### src/rtl/alu_ctrl_pkg.sv
// Shared encodings and FSM state type for the ALU control sequencer.
package alu_ctrl_pkg;

  // Opcode encodings
  localparam int unsigned OP_RTYPE = 0;
  localparam int unsigned OP_ADDI  = 1;
  localparam int unsigned OP_SUBI  = 2;
  localparam int unsigned OP_SLTI  = 3;

  // R-type func encodings
  localparam int unsigned FN_ADD = 0;
  localparam int unsigned FN_SUB = 1;
  localparam int unsigned FN_SLT = 3;
  localparam int unsigned FN_AND = 4;
  localparam int unsigned FN_OR  = 5;
  localparam int unsigned FN_NOT = 6;
  localparam int unsigned FN_XOR = 7;
  localparam int unsigned FN_MUL = 8;

  // ALU operation codes
  localparam int unsigned ALU_ADD = 0;
  localparam int unsigned ALU_SUB = 1;
  localparam int unsigned ALU_SLT = 3;
  localparam int unsigned ALU_AND = 4;
  localparam int unsigned ALU_OR  = 5;
  localparam int unsigned ALU_NOT = 6;
  localparam int unsigned ALU_XOR = 7;
  localparam int unsigned ALU_MUL = 8;

  typedef enum logic [1:0] {
    IDLE,
    ITER,
    HOLD
  } state_t;

endpackage

### src/rtl/alu_decode.sv
// Combinational opcode/func decoder; undefined encodings yield code 0 with illegal set.
module alu_decode
  import alu_ctrl_pkg::*;
#(
  parameter int unsigned OP_W   = 3,
  parameter int unsigned FN_W   = 4,
  parameter int unsigned CODE_W = 4
) (
  input  logic [OP_W-1:0]   i_opcode,
  input  logic [FN_W-1:0]   i_func,
  output logic [CODE_W-1:0] o_code,
  output logic              o_illegal,
  output logic              o_multi
);

  // Full decode with defaults first so every path is assigned
  always_comb begin
    o_code    = '0;
    o_illegal = 1'b0;
    o_multi   = 1'b0;
    case (i_opcode)
      OP_W'(OP_RTYPE): begin
        case (i_func)
          FN_W'(FN_ADD): o_code = CODE_W'(ALU_ADD);
          FN_W'(FN_SUB): o_code = CODE_W'(ALU_SUB);
          FN_W'(FN_SLT): o_code = CODE_W'(ALU_SLT);
          FN_W'(FN_AND): o_code = CODE_W'(ALU_AND);
          FN_W'(FN_OR):  o_code = CODE_W'(ALU_OR);
          FN_W'(FN_NOT): o_code = CODE_W'(ALU_NOT);
          FN_W'(FN_XOR): o_code = CODE_W'(ALU_XOR);
          FN_W'(FN_MUL): begin
            o_code  = CODE_W'(ALU_MUL);
            o_multi = 1'b1;
          end
          default:       o_illegal = 1'b1;
        endcase
      end
      OP_W'(OP_ADDI): o_code = CODE_W'(ALU_ADD);
      OP_W'(OP_SUBI): o_code = CODE_W'(ALU_SUB);
      OP_W'(OP_SLTI): o_code = CODE_W'(ALU_SLT);
      default:        o_illegal = 1'b1;
    endcase
  end

endmodule

### src/rtl/alu_ctrl_seq.sv
// Handshaked ALU control sequencer: decodes opcode/func, steps multi-cycle ops, holds result until taken.
module alu_ctrl_seq
  import alu_ctrl_pkg::*;
#(
  parameter int unsigned OP_W       = 3,
  parameter int unsigned FN_W       = 4,
  parameter int unsigned CODE_W     = 4,
  parameter int unsigned MUL_CYCLES = 16,
  parameter int unsigned CNT_W      = $clog2(MUL_CYCLES + 1)
) (
  input  logic              clk,
  input  logic              rst,
  input  logic              in_valid,
  output logic              in_ready,
  input  logic [OP_W-1:0]   opcode,
  input  logic [FN_W-1:0]   func,
  output logic              out_valid,
  input  logic              out_ready,
  output logic [CODE_W-1:0] alu_code,
  output logic              illegal,
  output logic              multi,
  output logic              step_en,
  output logic [CNT_W-1:0]  step_cnt
);

  state_t              r_state;
  logic                r_out_valid;
  logic [CODE_W-1:0]   r_alu_code;
  logic                r_illegal;
  logic                r_multi;
  logic                r_step_en;
  logic [CNT_W-1:0]    r_step_cnt;

  logic [CODE_W-1:0]   w_code;
  logic                w_illegal;
  logic                w_multi;
  logic                w_accept;

  alu_decode #(
    .OP_W   (OP_W),
    .FN_W   (FN_W),
    .CODE_W (CODE_W)
  ) u_decode (
    .i_opcode  (opcode),
    .i_func    (func),
    .o_code    (w_code),
    .o_illegal (w_illegal),
    .o_multi   (w_multi)
  );

  // Ready when idle, or when the held result is being taken this cycle
  always_comb begin
    in_ready = !rst && ((r_state == IDLE) || ((r_state == HOLD) && out_ready));
  end

  assign w_accept = in_valid && in_ready;

  // FSM, result registers and iteration counter
  always_ff @(posedge clk) begin
    if (rst) begin
      r_state     <= IDLE;
      r_out_valid <= 1'b0;
      r_alu_code  <= '0;
      r_illegal   <= 1'b0;
      r_multi     <= 1'b0;
      r_step_en   <= 1'b0;
      r_step_cnt  <= '0;
    end else begin
      case (r_state)
        IDLE, HOLD: begin
          if (w_accept) begin
            r_alu_code <= w_code;
            r_illegal  <= w_illegal;
            r_multi    <= w_multi;
            r_step_cnt <= '0;
            if (w_multi) begin
              r_state     <= ITER;
              r_step_en   <= 1'b1;
              r_out_valid <= 1'b0;
            end else begin
              r_state     <= HOLD;
              r_step_en   <= 1'b0;
              r_out_valid <= 1'b1;
            end
          end else if ((r_state == HOLD) && out_ready) begin
            r_state     <= IDLE;
            r_out_valid <= 1'b0;
          end
        end
        ITER: begin
          // Last step: counter holds at MUL_CYCLES-1 and the result is presented
          if (r_step_cnt == CNT_W'(MUL_CYCLES - 1)) begin
            r_state     <= HOLD;
            r_step_en   <= 1'b0;
            r_out_valid <= 1'b1;
          end else begin
            r_step_cnt <= r_step_cnt + CNT_W'(1);
          end
        end
        default: begin
          r_state     <= IDLE;
          r_out_valid <= 1'b0;
          r_step_en   <= 1'b0;
        end
      endcase
    end
  end

  assign out_valid = r_out_valid;
  assign alu_code  = r_alu_code;
  assign illegal   = r_illegal;
  assign multi     = r_multi;
  assign step_en   = r_step_en;
  assign step_cnt  = r_step_cnt;

endmodule

### config.mk
export PLATFORM = asap7
export DESIGN_NAME = alu_ctrl_seq
export DESIGN_NICKNAME = d
export VERILOG_FILES = /design/src/rtl/alu_ctrl_pkg.sv /design/src/rtl/alu_decode.sv /design/src/rtl/alu_ctrl_seq.sv
export SDC_FILE = /design/constraint.sdc
export NUM_CORES = 1
export LEC_CHECK = 0
export BUFFER_PORTS_ARGS = -buffer_cell BUFx2_ASAP7_75t_R
export CAP_MARGIN = 5
export CELL_PAD_IN_SITES_DETAIL_PLACEMENT = 1
export CELL_PAD_IN_SITES_GLOBAL_PLACEMENT = 2
export CORE_UTILIZATION = 33
export CORNER = BC
export CTS_CLUSTER_SIZE = 40
export DETAILED_ROUTE_END_ITERATION = 8
export HOLD_SLACK_MARGIN = 5.0
export PLACE_DENSITY = 0.83
export SYNTH_ARGS = -nofsm -noshare
export SYNTH_HDL_FRONTEND = slang
export SYNTH_SLANG_ARGS = --single-unit
### constraint.sdc
# times in ps, capacitances in fF
create_clock -name clk -period 388 [get_ports clk]
set_clock_uncertainty 20 [all_clocks]
set_input_delay 58.2 -clock clk [delete_from_list [all_inputs] [get_ports clk]]
set_output_delay 58.2 -clock clk [all_outputs]
set_load 5 [all_outputs]
# Word level (Yosys, flattened, before mapping)
# Cells that the tools add are included.
[classes]
addsub = 1
multipliers = 0
div_mod_pow = 0
magnitude_cmp = 0
eq_ne = 17
shift = 0
mux = 23
bitwise_logic = 0
reduce_logical = 16
[ops]
columns = ["op", "count"]
rows = [
  ["$pmux W4 S7", 1],
  ["$eq A4 B3 Y1 const B", 4],
  ["$pmux W4 S3", 1],
  ["$mux W1", 10],
  ["$mux W5", 2],
  ["$pmux W5 S2", 1],
  ["$mux W2", 4],
  ["$reduce_or A8 Y1", 1],
  ["$eq A3 B2 Y1 const B", 2],
  ["$ne A2 B2 Y1 const B", 3],
  ["$pmux W1 S2", 3],
  ["$reduce_and A2 Y1", 3],
  ["$add A5 B1 Y5 const B", 1],
  ["$eq A5 B4 Y1 const B", 1],
  ["$eq A4 B1 Y1 const B", 1],
  ["$eq A4 B2 Y1 const B", 1],
  ["$eq A4 B4 Y1 const B", 1],
  ["$logic_not A4 Y1", 1],
  ["$pmux W2 S2", 1],
  ["$eq A3 B1 Y1 const B", 1],
  ["$logic_and A1 B1 Y1", 3],
  ["$logic_not A3 Y1", 1],
  ["$ne A3 B3 Y1 const B", 1],
  ["$reduce_and A3 Y1", 1],
  ["other kinds (8)", 8],
]
[word_totals]
reg_bits = 15
latch_bits = 0
ramBits = 0
mem_bits_ro = 0
in_bits = 11
out_inout_bits = 14
wordCells = 64
mem_count = 0

# Depth between registers and ports, before layout
# Gate-level depths: netlist of the first run.
[depth]
ltp_word = 7
mapped_depth = 6
depth_no_buf = 5

# Hierarchy
# From an unflattened synthesis of the first run, not the netlist that was laid out.
[unflattened]
hier_cells = 96
area_unflattened_um2 = 11.066
[by_module_without_submodules]
columns = ["mod", "n_inst", "cells_per_inst", "area_each_um2", "seq_area_each_um2"]
rows = [
  ["alu_ctrl_seq", 1, 78, 9.550, 4.082],
  ["alu_decode", 1, 18, 1.516, 0.000],
]

# Worst setup path before layout of the first run
# Ideal clock, no wire load.
[synth_path]
path_kind = "input-to-reg"
from = "input opcode[0]"
to = "register r_state[1]"
setup_ps = 10.1
arrival_ps = 192.6
required_time_ps = 357.9
slack_ps = 165.3
cell_stages = 5
n_path_buf = 0
cell_sequence = "OR3x1 > OR5x2 > AND2x4 > OR3x1 > OA211x2"
[synth_between]
elab_chain_cells = 5
[synth_rtl]
columns = ["item", "line_no", "text"]
rows = [
  ["start: declaration", "alu_ctrl_seq.sv:15", "input logic [OP_W-1:0] opcode,"],
  ["$logic_not A3 Y1", "alu_decode.sv:21", "case (i_opcode)"],
  ["$mux W1", "alu_decode.sv:21", ""],
  ["$mux W2", "alu_ctrl_seq.sv:76", "if (w_multi) begin"],
  ["$mux W2", "alu_ctrl_seq.sv:71", "if (w_accept) begin"],
  ["$pmux W2 S2", "alu_ctrl_seq.sv:69", "case (r_state)"],
  ["end signal: assignment", "alu_ctrl_seq.sv:77", "r_state <= ITER;"],
  ["end signal: assignment", "alu_ctrl_seq.sv:81", "r_state <= HOLD;"],
  ["end signal: assignment", "alu_ctrl_seq.sv:86", "r_state <= IDLE;"],
  ["end: declaration", "alu_ctrl_seq.sv:26", "state_t r_state;"],
]
# No other way between the ends.
# A chain may end at the register's enable or synchronous reset.

# Worst setup path in the final report of the first run
[layout_path]
from = "input rst"
to = "output in_ready"
[layout_between]
elab_chain_cells = 2
[layout_rtl]
columns = ["item", "line_no", "text"]
rows = [
  ["start: declaration", "alu_ctrl_seq.sv:12", "input logic rst,"],
  ["$logic_not A1 Y1", "alu_ctrl_seq.sv:53", "in_ready = !rst && ((r_state == IDLE) || ((r_state == HOLD) && out_ready));"],
  ["$logic_and A1 B1 Y1", "alu_ctrl_seq.sv:53", ""],
  ["end: declaration", "alu_ctrl_seq.sv:14", "output logic in_ready,"],
]
# No other way between the ends.

==> results of run 1 <==
==> final timing paths <==
check | from | endpoint | slack, ps | cells after the start
worst max register to register | r_state[0] | r_state[1] | 188 | 5
worst max-delay path | rst | in_ready | 160 | 4
worst min register to register | alu_code[3] | alu_code[3] | 21 | 1
worst min-delay path | rst | step_cnt[0] | 18 | 2
==> layer usage <==
metal / share of wire [%] / GRT usage (%)
M2: 42 / 9.84
M3: 46 / 9.39
M6: 0 / 0
M5: 5.6 / 2.89
M7: 0 / 0
M4: 5.6 / 1.77
==> kinds of logic (layout without fill, tap and decap cells) <==
group	Yosys count	after routing	share of synthesized area (%)
xor+xnor	1	1	1.53
compound gates	22	22	24.1
flops	13	13	36.1
buf+inv	24	47	11.5
simple gates	30	30	26.8
==> metrics by stage <==
| stage | hold WS, ps | setup slack, ps | total power, mW | util (%) | cell area [um^2] |
|---|---|---|---|---|---|
| after floorplan | 19.0 | 165 | 0.0682 | - | 10.5 |
| after global routing | 17.2 | 155 | 0.106 | 44.0 | 13.3 |
| after global placement | 21.6 | 139 | 0.0740 | 43.0 | 13.0 |
| final | 17.5 | 160 | 0.103 | 44.0 | 13.3 |
| after CTS | 17.4 | 159 | 0.103 | 44.0 | 13.3 |
| after detailed placement | 21.1 | 139 | 0.0741 | 43.0 | 13.0 |
==> cells in the final DEF, fill, tap and decap left out, types with 2 or more instances in the layout <==
cell type	instances
BUFx2	28
INVx1	19
DFFHQNx1	13
OR3x1	9
OA211x2	8
AND3x1	7
AOI21x1	6
NOR2x1	4
OR2x2	2
AND2x2	2
AO21x1	2
OA21x2	2
OAI21x1	2
==> area by class of cell <==
class,count,share of cell area [%]
Multi-Input combinational cell,53,41.3
Sequential cell,13,28.4
Timing Repair Buffer,24,13.1
Tap cell,40,8.74
Inverter,19,6.23
Clock buffer,4,2.19
==> power groups by stage <==
| stage | sequential (mW) | clock, mW | combinational (mW) |
|---|---|---|---|
| floorplan | 0.0545 | 0 | 0.0137 |
| global placement | 0.0546 | 0 | 0.0194 |
| detailed placement | 0.0546 | 0 | 0.0195 |
| CTS | 0.0527 | 0.0311 | 0.0195 |
| global route | 0.0527 | 0.0329 | 0.0202 |
| finish | 0.0527 | 0.0310 | 0.0193 |
==> state kept, by name (all words and copies together) (netlist names) <==
signal,count
illegal,1
step_en,1
step_cnt,5
r_state,2
alu_code,4
==> flow_metrics.env, run 1 <==
export IMPL_first_global_vias=859
export IMPL_coreArea_um2=30.3
export IMPL_place_congestion=0.483
export IMPL_yosys_top_cells_area="DFFHQNx1, OA211x2, INVx1, OR3x1, AOI21x1"
export IMPL_synth_most_common_cell="INVx1"
export IMPL_die_y_um=7.64
export IMPL_wl_m4_um=12
export IMPL_slowest_delay_ps=30
export IMPL_worst_pin_slew_ps=53.4
export IMPL_avgSynthCellArea_um2=0.117
export IMPL_ys_async_sr_fraction_pct=0
export IMPL_path_cells="BUFx2, INVx1, AND3x1, BUFx2"
export IMPL_path_max_fanout=11
export IMPL_vias=850
export IMPL_synth_seq_area_share_pct=36.1
export IMPL_synth_main_ff_cell="DFFHQNx1"
export IMPL_cts_resized=0
export IMPL_crit_family="buffers and inverters"
export IMPL_fill_cells=237
export IMPL_cts_tree="done"
export IMPL_cp_end_kind="output port"
export IMPL_synth_top_area_share_pct=36.1
export IMPL_htreeDepth=1
export IMPL_cts_setup_buffers=0
export IMPL_netlist_instances=90
export IMPL_synth_seq_cells=13
export IMPL_path_common_cell="BUFx2"
export IMPL_fin_crit_ps=228
export IMPL_hold_class="input port to flip-flop"
export IMPL_p_seq_share_pct=51.2
export IMPL_cts_max_path_buffers=2
export IMPL_power_density_nw_per_um2=7720
export IMPL_switchingPower_mw=0.0292
export IMPL_layout_drive_gt1_share_pct=41.6
export IMPL_drv_cap=0
export IMPL_die_x_um=7.64
export IMPL_ys_top_cells_by_count="INVx1, DFFHQNx1, OR3x1"
export IMPL_clock_fmax_mhz=4380
export IMPL_arrival_ps=150
export IMPL_ff_latch_area_um2=3.79
export IMPL_ys_warn_count=1
export IMPL_yosys_area_top_type="DFFHQNx1"
export IMPL_wl_m3_um=99
export IMPL_ant_nets=0
export IMPL_io_pins=25
export IMPL_yosysUniqueCellTypes=23
export IMPL_worstPathRequired_ps=310
export IMPL_p_int_mw=0.0738
export IMPL_fin_nets=125
export IMPL_finalNonFillerCells=153
export IMPL_status="finished, final reports clean"
export IMPL_finalHoldViolations=0
export IMPL_p_comb_share_pct=18.7
export IMPL_die_area_um2=58.4
export IMPL_grt_overflow=0
export IMPL_numCtsBuffers=3
export IMPL_tns_ps=0
export IMPL_multiInputGateArea_um2=5.51
export IMPL_placed_cells=149
export IMPL_area_delta_synth_final_pct=26.9
export IMPL_insertion_delay_ps=32
export IMPL_cts_hold_buf=0
export IMPL_p_sw_share_pct=28.3
export IMPL_clk_pin_slew_ps=19
export IMPL_final_setup_viol_count=0
export IMPL_start_kind="input port"
export IMPL_grt_pass1_wl_um=365
export IMPL_post_drt_wl_per_cell_um=1.40
export IMPL_cts_sinks=13
export IMPL_p_leak_nw=7.89
export IMPL_clockPowerShare_pct=30.1
export IMPL_initial_core_util_pct=34.7
export IMPL_grt_use_total_pct=4.85
export IMPL_critPathSlowestCell="INVx1"
export IMPL_num_rows=20
export IMPL_firstDrtPassIters=2
export IMPL_worst_path_buf_inv=3
export IMPL_n_antenna_cell=0
export IMPL_io_buffers=24
export IMPL_crit_type="input port to output port"
export IMPL_maxSlewHeadroom_pct=83.3
export IMPL_via_per_inst=5.56
export IMPL_drt_wl_total_um=214
export IMPL_timing_final_crit_share_pct=58.8
export IMPL_synth_nets=101
export IMPL_syn_cell_area_um2=10.5
export IMPL_peakVddDrop_mv=2.75
export IMPL_root_buffer="BUFx2"
export IMPL_wl_m2_um=89
export IMPL_first_iter_violations=31
export IMPL_rsz0062_at_grt="no"
export IMPL_dp_hpwl_um=172
export IMPL_slew_violations=0
export IMPL_grt_max_degree=12
export IMPL_drc=0
No activity file was read; power rests on OpenSTA's default activity.
==> inputs of run 2 (changes only) <==
- ABC_AREA: default -> 1
- CORE_UTILIZATION: 33 -> 31
- PLACE_DENSITY: 0.83 -> 0.77
- clock period: 388 -> 210 ps (I/O delays scaled with it)
==> run 2 against run 1 <==
  * Worst setup slack got worse by 140 ps
  * Sequential share of layout area is 3.6 points lower
  * Non-clock buffer count is 5 higher
  * Die area increased by 14%
  * Clock-buffer cell count did not move
  * Area after synthesis is 11% higher
==> flow_metrics.env, run 2 <==
export IMPL_cts_tree="done"
export IMPL_cts_resized=0
export IMPL_largest_reg_flops=5
export IMPL_synth_main_ff_cell="DFFHQNx1"
export IMPL_maxSlewHeadroom_pct=81.7
export IMPL_worstPathRequired_ps=212
export IMPL_crit_family="simple AND/OR/NAND/NOR gates"
export IMPL_ant_nets=0
export IMPL_power_density_nw_per_um2=12500
export IMPL_coreArea_um2=36.2
export IMPL_hold_ws_ps=6.65
export IMPL_p_leak_nw=9.08
export IMPL_worst_path_buf_inv=1
export IMPL_avgSynthCellArea_um2=0.116
export IMPL_reg2regPathDepth=5
export IMPL_via_per_inst=5.14
export IMPL_fin_nets=144
export IMPL_path_cells="INVx1, NAND2x1, AOI21x1, OR3x1, AOI21x1"
export IMPL_die_y_um=8.15
export IMPL_numCtsBuffers=3
export IMPL_ys_async_sr_fraction_pct=0
export IMPL_n_antenna_cell=0
export IMPL_worst_pin_slew_ps=58.7
export IMPL_first_iter_violations=12
export IMPL_initial_core_util_pct=32.3
export IMPL_cp_depth=5
export IMPL_worst_slack_ps=23.7
export IMPL_root_buffer="BUFx2"
export IMPL_crit_type="flip-flop to flip-flop"
export IMPL_tns_ps=0
export IMPL_syn_cell_area_um2=11.7
export IMPL_io_buffers=24
export IMPL_grt_pass1_wl_um=384
export IMPL_drt_wl_total_um=229
export IMPL_slowest_delay_ps=49
export IMPL_p_sw_share_pct=29.0
export IMPL_first_global_vias=923
export IMPL_cts_setup_buffers=0
export IMPL_p_comb_share_pct=19.5
export IMPL_ys_warn_count=1
export IMPL_layout_drive_gt1_share_pct=40.2
export IMPL_insertion_delay_ps=30
export IMPL_switchingPower_mw=0.0554
export IMPL_finalHoldViolations=0
export IMPL_synth_most_common_cell="INVx1"
export IMPL_path_max_fanout=9
export IMPL_p_int_mw=0.136
export IMPL_grt_use_total_pct=4.43
export IMPL_yosysUniqueCellTypes=23
export IMPL_place_congestion=0.466
export IMPL_cp_end_kind="flip-flop"
export IMPL_cts_sinks=13
export IMPL_drv_cap=0
export IMPL_path_common_cell="AOI21x1"
export IMPL_synth_seq_cells=13
export IMPL_layout_commonest_cell="BUFx2"
export IMPL_drc=0
export IMPL_ys_top_cells_by_count="INVx1, DFFHQNx1, NOR2x1"
export IMPL_final_cell_mix="BUFx2, INVx1, DFFHQNx1"
export IMPL_area_delta_synth_final_pct=30.4
export IMPL_final_setup_viol_count=0
export IMPL_htreeDepth=1
export IMPL_p_seq_share_pct=50.5
export IMPL_cts_max_path_buffers=2
export IMPL_yosys_area_top_type="DFFHQNx1"
export IMPL_die_x_um=8.15
export IMPL_p_total_mw=0.191
export IMPL_clk_pin_slew_ps=19
export IMPL_die_area_um2=66.3
export IMPL_netlist_instances=101
export IMPL_synth_nets=112
export IMPL_grt_max_degree=11
export IMPL_vias=905
export IMPL_num_rows=22
export IMPL_peakVddDrop_mv=4.03
export IMPL_fin_crit_ps=186
export IMPL_start_kind="flip-flop"
export IMPL_slew_violations=0
export IMPL_clock_fmax_mhz=5370
export IMPL_dp_hpwl_um=195
export IMPL_hold_depth=3
export IMPL_yosys_top_cells_area="DFFHQNx1, AOI21x1, OA21x2, INVx1, NOR2x1"
export IMPL_grt_overflow=0
export IMPL_status="finished, final reports clean"
export IMPL_synth_top_area_share_pct=32.4
export IMPL_io_pins=25
export IMPL_arrival_ps=188
export IMPL_hold_class="input port to flip-flop"
export IMPL_cts_hold_buf=2
export IMPL_rsz0062_at_grt="no"
export IMPL_synth_seq_area_share_pct=32.4
export IMPL_firstDrtPassIters=2
export IMPL_critPathSlowestCell="DFFHQNx1"
export IMPL_clockPowerShare_pct=29.9
export IMPL_timing_final_crit_share_pct=88.7
export IMPL_place_ws_ps=19.7
export IMPL_post_drt_wl_per_cell_um=1.30
## run 2: cell count changes in the layout (fill, tap and decap cells not counted), moves of 3 or more
| cell | delta |
|---|---|
| NAND2x1 | +8 |
| OA211x2 | -8 |
| AND3x1 | -6 |
| AO21x1 | +6 |
| OA21x2 | +6 |
| NOR2x1 | +5 |
| OR3x1 | -5 |
| BUFx3 | +3 |
| NAND2x2 | +3 |
| NOR2x2 | +3 |
| OAI21x1 | +3 |
## run 2: cells by family after synthesis
logic type / count (synthesis) / synth area share (%)
DFF: 13 / 32.4
and+or+nand+nor: 33 / 28.0
AOI/OAI and AO/OA: 32 / 29.3
buffers and inverters: 23 / 10.3
## run 2: worst register-to-register path, stage delays in order (launching register included)
cell and delay [ps]:
DFFHQNx1 49, INVx1 16, NAND2x1 24, AOI21x1 31
OR3x1 30, AOI21x1 9
## run 2: routing by layer
metal / global-route usage [%] / routed length, um
M5: 1.23 / 9
M3: 8.63 / 104
M4: 1.67 / 15
M2: 10.1 / 100
M7: 0 / 0
M6: 0 / 0
## run 2: final cells by class
type                    instances  area (um^2)
inverters                      21         1.04
flip-flops and latches         13         3.79
multi-input cells              65         6.71
clock buffers                   4        0.292
well taps                      44         1.28
repair buffers                 29         2.16
fillers                       265         21.0
## run 2: final timing paths
check	startpoint	endpoint	slack, ps
worst max-delay path	r_state[0]	step_cnt[1]	24
worst min-delay path	func[2]	alu_code[2]	7
worst max register to register	r_state[0]	step_cnt[1]	24
worst min register to register	step_en	step_en	25
## run 2: through the flow
stage                     util (%)  cell area, um^2  instances
after floorplan                  -             11.7        101
after global placement        40.9             14.8        170
after detailed placement      40.9             14.8        170
after CTS                     42.1             15.3        176
after global routing          42.1             15.3        176
final                         42.1             15.3        176
## run 2: power groups by stage
stage / clock (mW) / combinational, mW / sequential [mW]
floorplan: 0 / 0.0255 / 0.100
global route: 0.0611 / 0.0391 / 0.0967
finish: 0.0573 / 0.0374 / 0.0968
CTS: 0.0588 / 0.0378 / 0.0967
global placement: 0 / 0.0367 / 0.100
detailed placement: 0 / 0.0369 / 0.100
==> inputs of run 3 (changes only) <==
- ABC_AREA: 1 -> default
- CORE_ASPECT_RATIO: default -> 0.6
- CORE_UTILIZATION: 31 -> 30
==> run 3 against run 2 <==
  * Worst setup slack got worse by 5.3 ps
  * Global-route usage grew 0.77 points
  * Routed wire length rose by 8.3%
  * Clock-buffer cell count unchanged
  * Worst hold slack improved by 3.3 ps
  * Final area down 9.2%
  * Total power grew 0.86%
  * Critical path type unchanged
==> flow_metrics.env, run 3 (synthesis results as in run 1) <==
export IMPL_dp_hpwl_um=198
export IMPL_layout_drive_gt1_share_pct=45.9
export IMPL_htreeDepth=1
export IMPL_clock_fmax_mhz=5220
export IMPL_slowest_delay_ps=45
export IMPL_first_iter_violations=16
export IMPL_status="finished, final reports clean"
export IMPL_hold_class="input port to flip-flop"
export IMPL_grt_use_total_pct=5.20
export IMPL_numCtsBuffers=3
export IMPL_die_area_um2=63.5
export IMPL_place_congestion=0.487
export IMPL_critPathSlowestCell="DFFHQNx1"
export IMPL_worstPathRequired_ps=214
export IMPL_die_y_um=6.59
export IMPL_ant_nets=0
export IMPL_grt_max_degree=12
export IMPL_initial_core_util_pct=32.0
export IMPL_coreArea_um2=32.9
export IMPL_drt_wl_total_um=248
export IMPL_rsz0062_at_grt="no"
export IMPL_p_leak_nw=8.83
export IMPL_area_delta_synth_final_pct=31.9
export IMPL_root_buffer="BUFx2"
export IMPL_cts_hold_buf=2
export IMPL_worst_slack_ps=18.3
export IMPL_grt_pass1_wl_um=404
export IMPL_cts_resized=0
export IMPL_reg2regPathDepth=5
export IMPL_fin_nets=134
export IMPL_final_cell_mix="BUFx2, INVx1, DFFHQNx1"
export IMPL_grt_overflow=0
export IMPL_insertion_delay_ps=31
export IMPL_num_rows=16
export IMPL_path_max_fanout=6
export IMPL_path_cells="OR4x1, OA211x2, AOI21x1, OR3x1, OA211x2"
export IMPL_arrival_ps=195
export IMPL_crit_type="flip-flop to flip-flop"
export IMPL_io_pins=25
export IMPL_worst_r2r_setup_slack_ps=18
export IMPL_cp_depth=5
export IMPL_finalHoldViolations=0
export IMPL_layout_commonest_cell="BUFx2"
export IMPL_place_ws_ps=5.80
export IMPL_via_per_inst=5.95
export IMPL_power_density_nw_per_um2=13900
export IMPL_start_kind="flip-flop"
export IMPL_crit_end="r_state[1]"
export IMPL_fin_crit_ps=192
export IMPL_vias=916
export IMPL_io_buffers=24
export IMPL_clk_pin_slew_ps=18
export IMPL_post_drt_wl_per_cell_um=1.61
export IMPL_drc=0
export IMPL_cts_setup_buffers=0
export IMPL_peakVddDrop_mv=1.96
export IMPL_r2r_start="step_cnt[2]"
export IMPL_timing_final_crit_share_pct=91.3
export IMPL_worst_path_buf_inv=0
export IMPL_first_global_vias=892
export IMPL_final_setup_viol_count=0
export IMPL_crit_family="compound AO/OA/AOI/OAI gates"
export IMPL_slew_violations=0
export IMPL_die_x_um=9.64
export IMPL_maxSlewHeadroom_pct=88.2
export IMPL_largest_reg_flops=5
export IMPL_cp_end_kind="flip-flop"
export IMPL_worst_pin_slew_ps=37.6
export IMPL_n_antenna_cell=0
export IMPL_cp_startpoint="step_cnt[2]"
export IMPL_path_common_cell="OA211x2"
export IMPL_cts_max_path_buffers=2
export IMPL_r2r_end="r_state[1]"
export IMPL_cts_sinks=13
export IMPL_cts_tree="done"
export IMPL_drv_cap=0
export IMPL_firstDrtPassIters=2
export IMPL_tns_ps=0
run 3: changes by cell type in the layout (fill, tap and decap cells not counted), sizes merged, moves of 4 or more:
cell / change
NAND2: -11
NOR2: -8
OA211: +8
AO21: -7
AND3: +6
OA21: -6
OR3: +5
BUF: +4
run 3: report_power, final:
group | switching (mW) | internal, mW | leakage (nW)
sequential | 0.00121 | 0.0960 | 2.13
clock | 0.0312 | 0.0253 | 0.174
combinational | 0.0220 | 0.0174 | 6.53
run 3: area by class of cell:
class / count / area, um^2
repair buffers: 33 / 2.51
multi-input cells: 53 / 5.51
inverters: 19 / 0.831
well taps: 32 / 0.933
fillers: 226 / 19.0
flip-flops and latches: 13 / 3.79
clock buffers: 4 / 0.292
run 3: metrics by stage:
stage                     instances  util [%]  area [um^2]  total power, mW  hold WS (ps)
after floorplan                  90         -         10.5            0.126          19.0
after global placement          148      40.8         13.4            0.139          22.4
after detailed placement        148      40.8         13.4            0.139          21.4
after CTS                       154      42.2         13.9            0.195          9.26
after global routing            154      42.2         13.9            0.199          9.35
final                           154      42.2         13.9            0.193          9.98
run 3: worst min-delay path by stage:
stage	start	end	slack (ps)	depth (start not counted)
after global routing	func[2]	alu_code[2]	9	3
final	func[2]	alu_code[2]	10	3
after global placement	alu_code[3]	alu_code[3]	22	1
after floorplan	alu_code[3]	alu_code[3]	19	1
after CTS	func[2]	alu_code[2]	9	3
after detailed placement	alu_code[3]	alu_code[3]	21	1
run 3: layer usage:
metal	up-vias	share of wire (%)	global-route usage (%)	routed length, um
M2	486	46	12.5	114
M5	0	6.5	2.82	16
M1	369	-	-	-
M3	43	38	7.92	94
M7	-	0	0	0
M4	18	9.3	2.66	23
M6	0	0	0	0
run 3: worst register-to-register path: cells and delay by family (launching register included):
kind	cells	stage delay (ps)
and+or+nand+nor	2	47
DFF	1	45
AOI/OAI and AO/OA	3	73
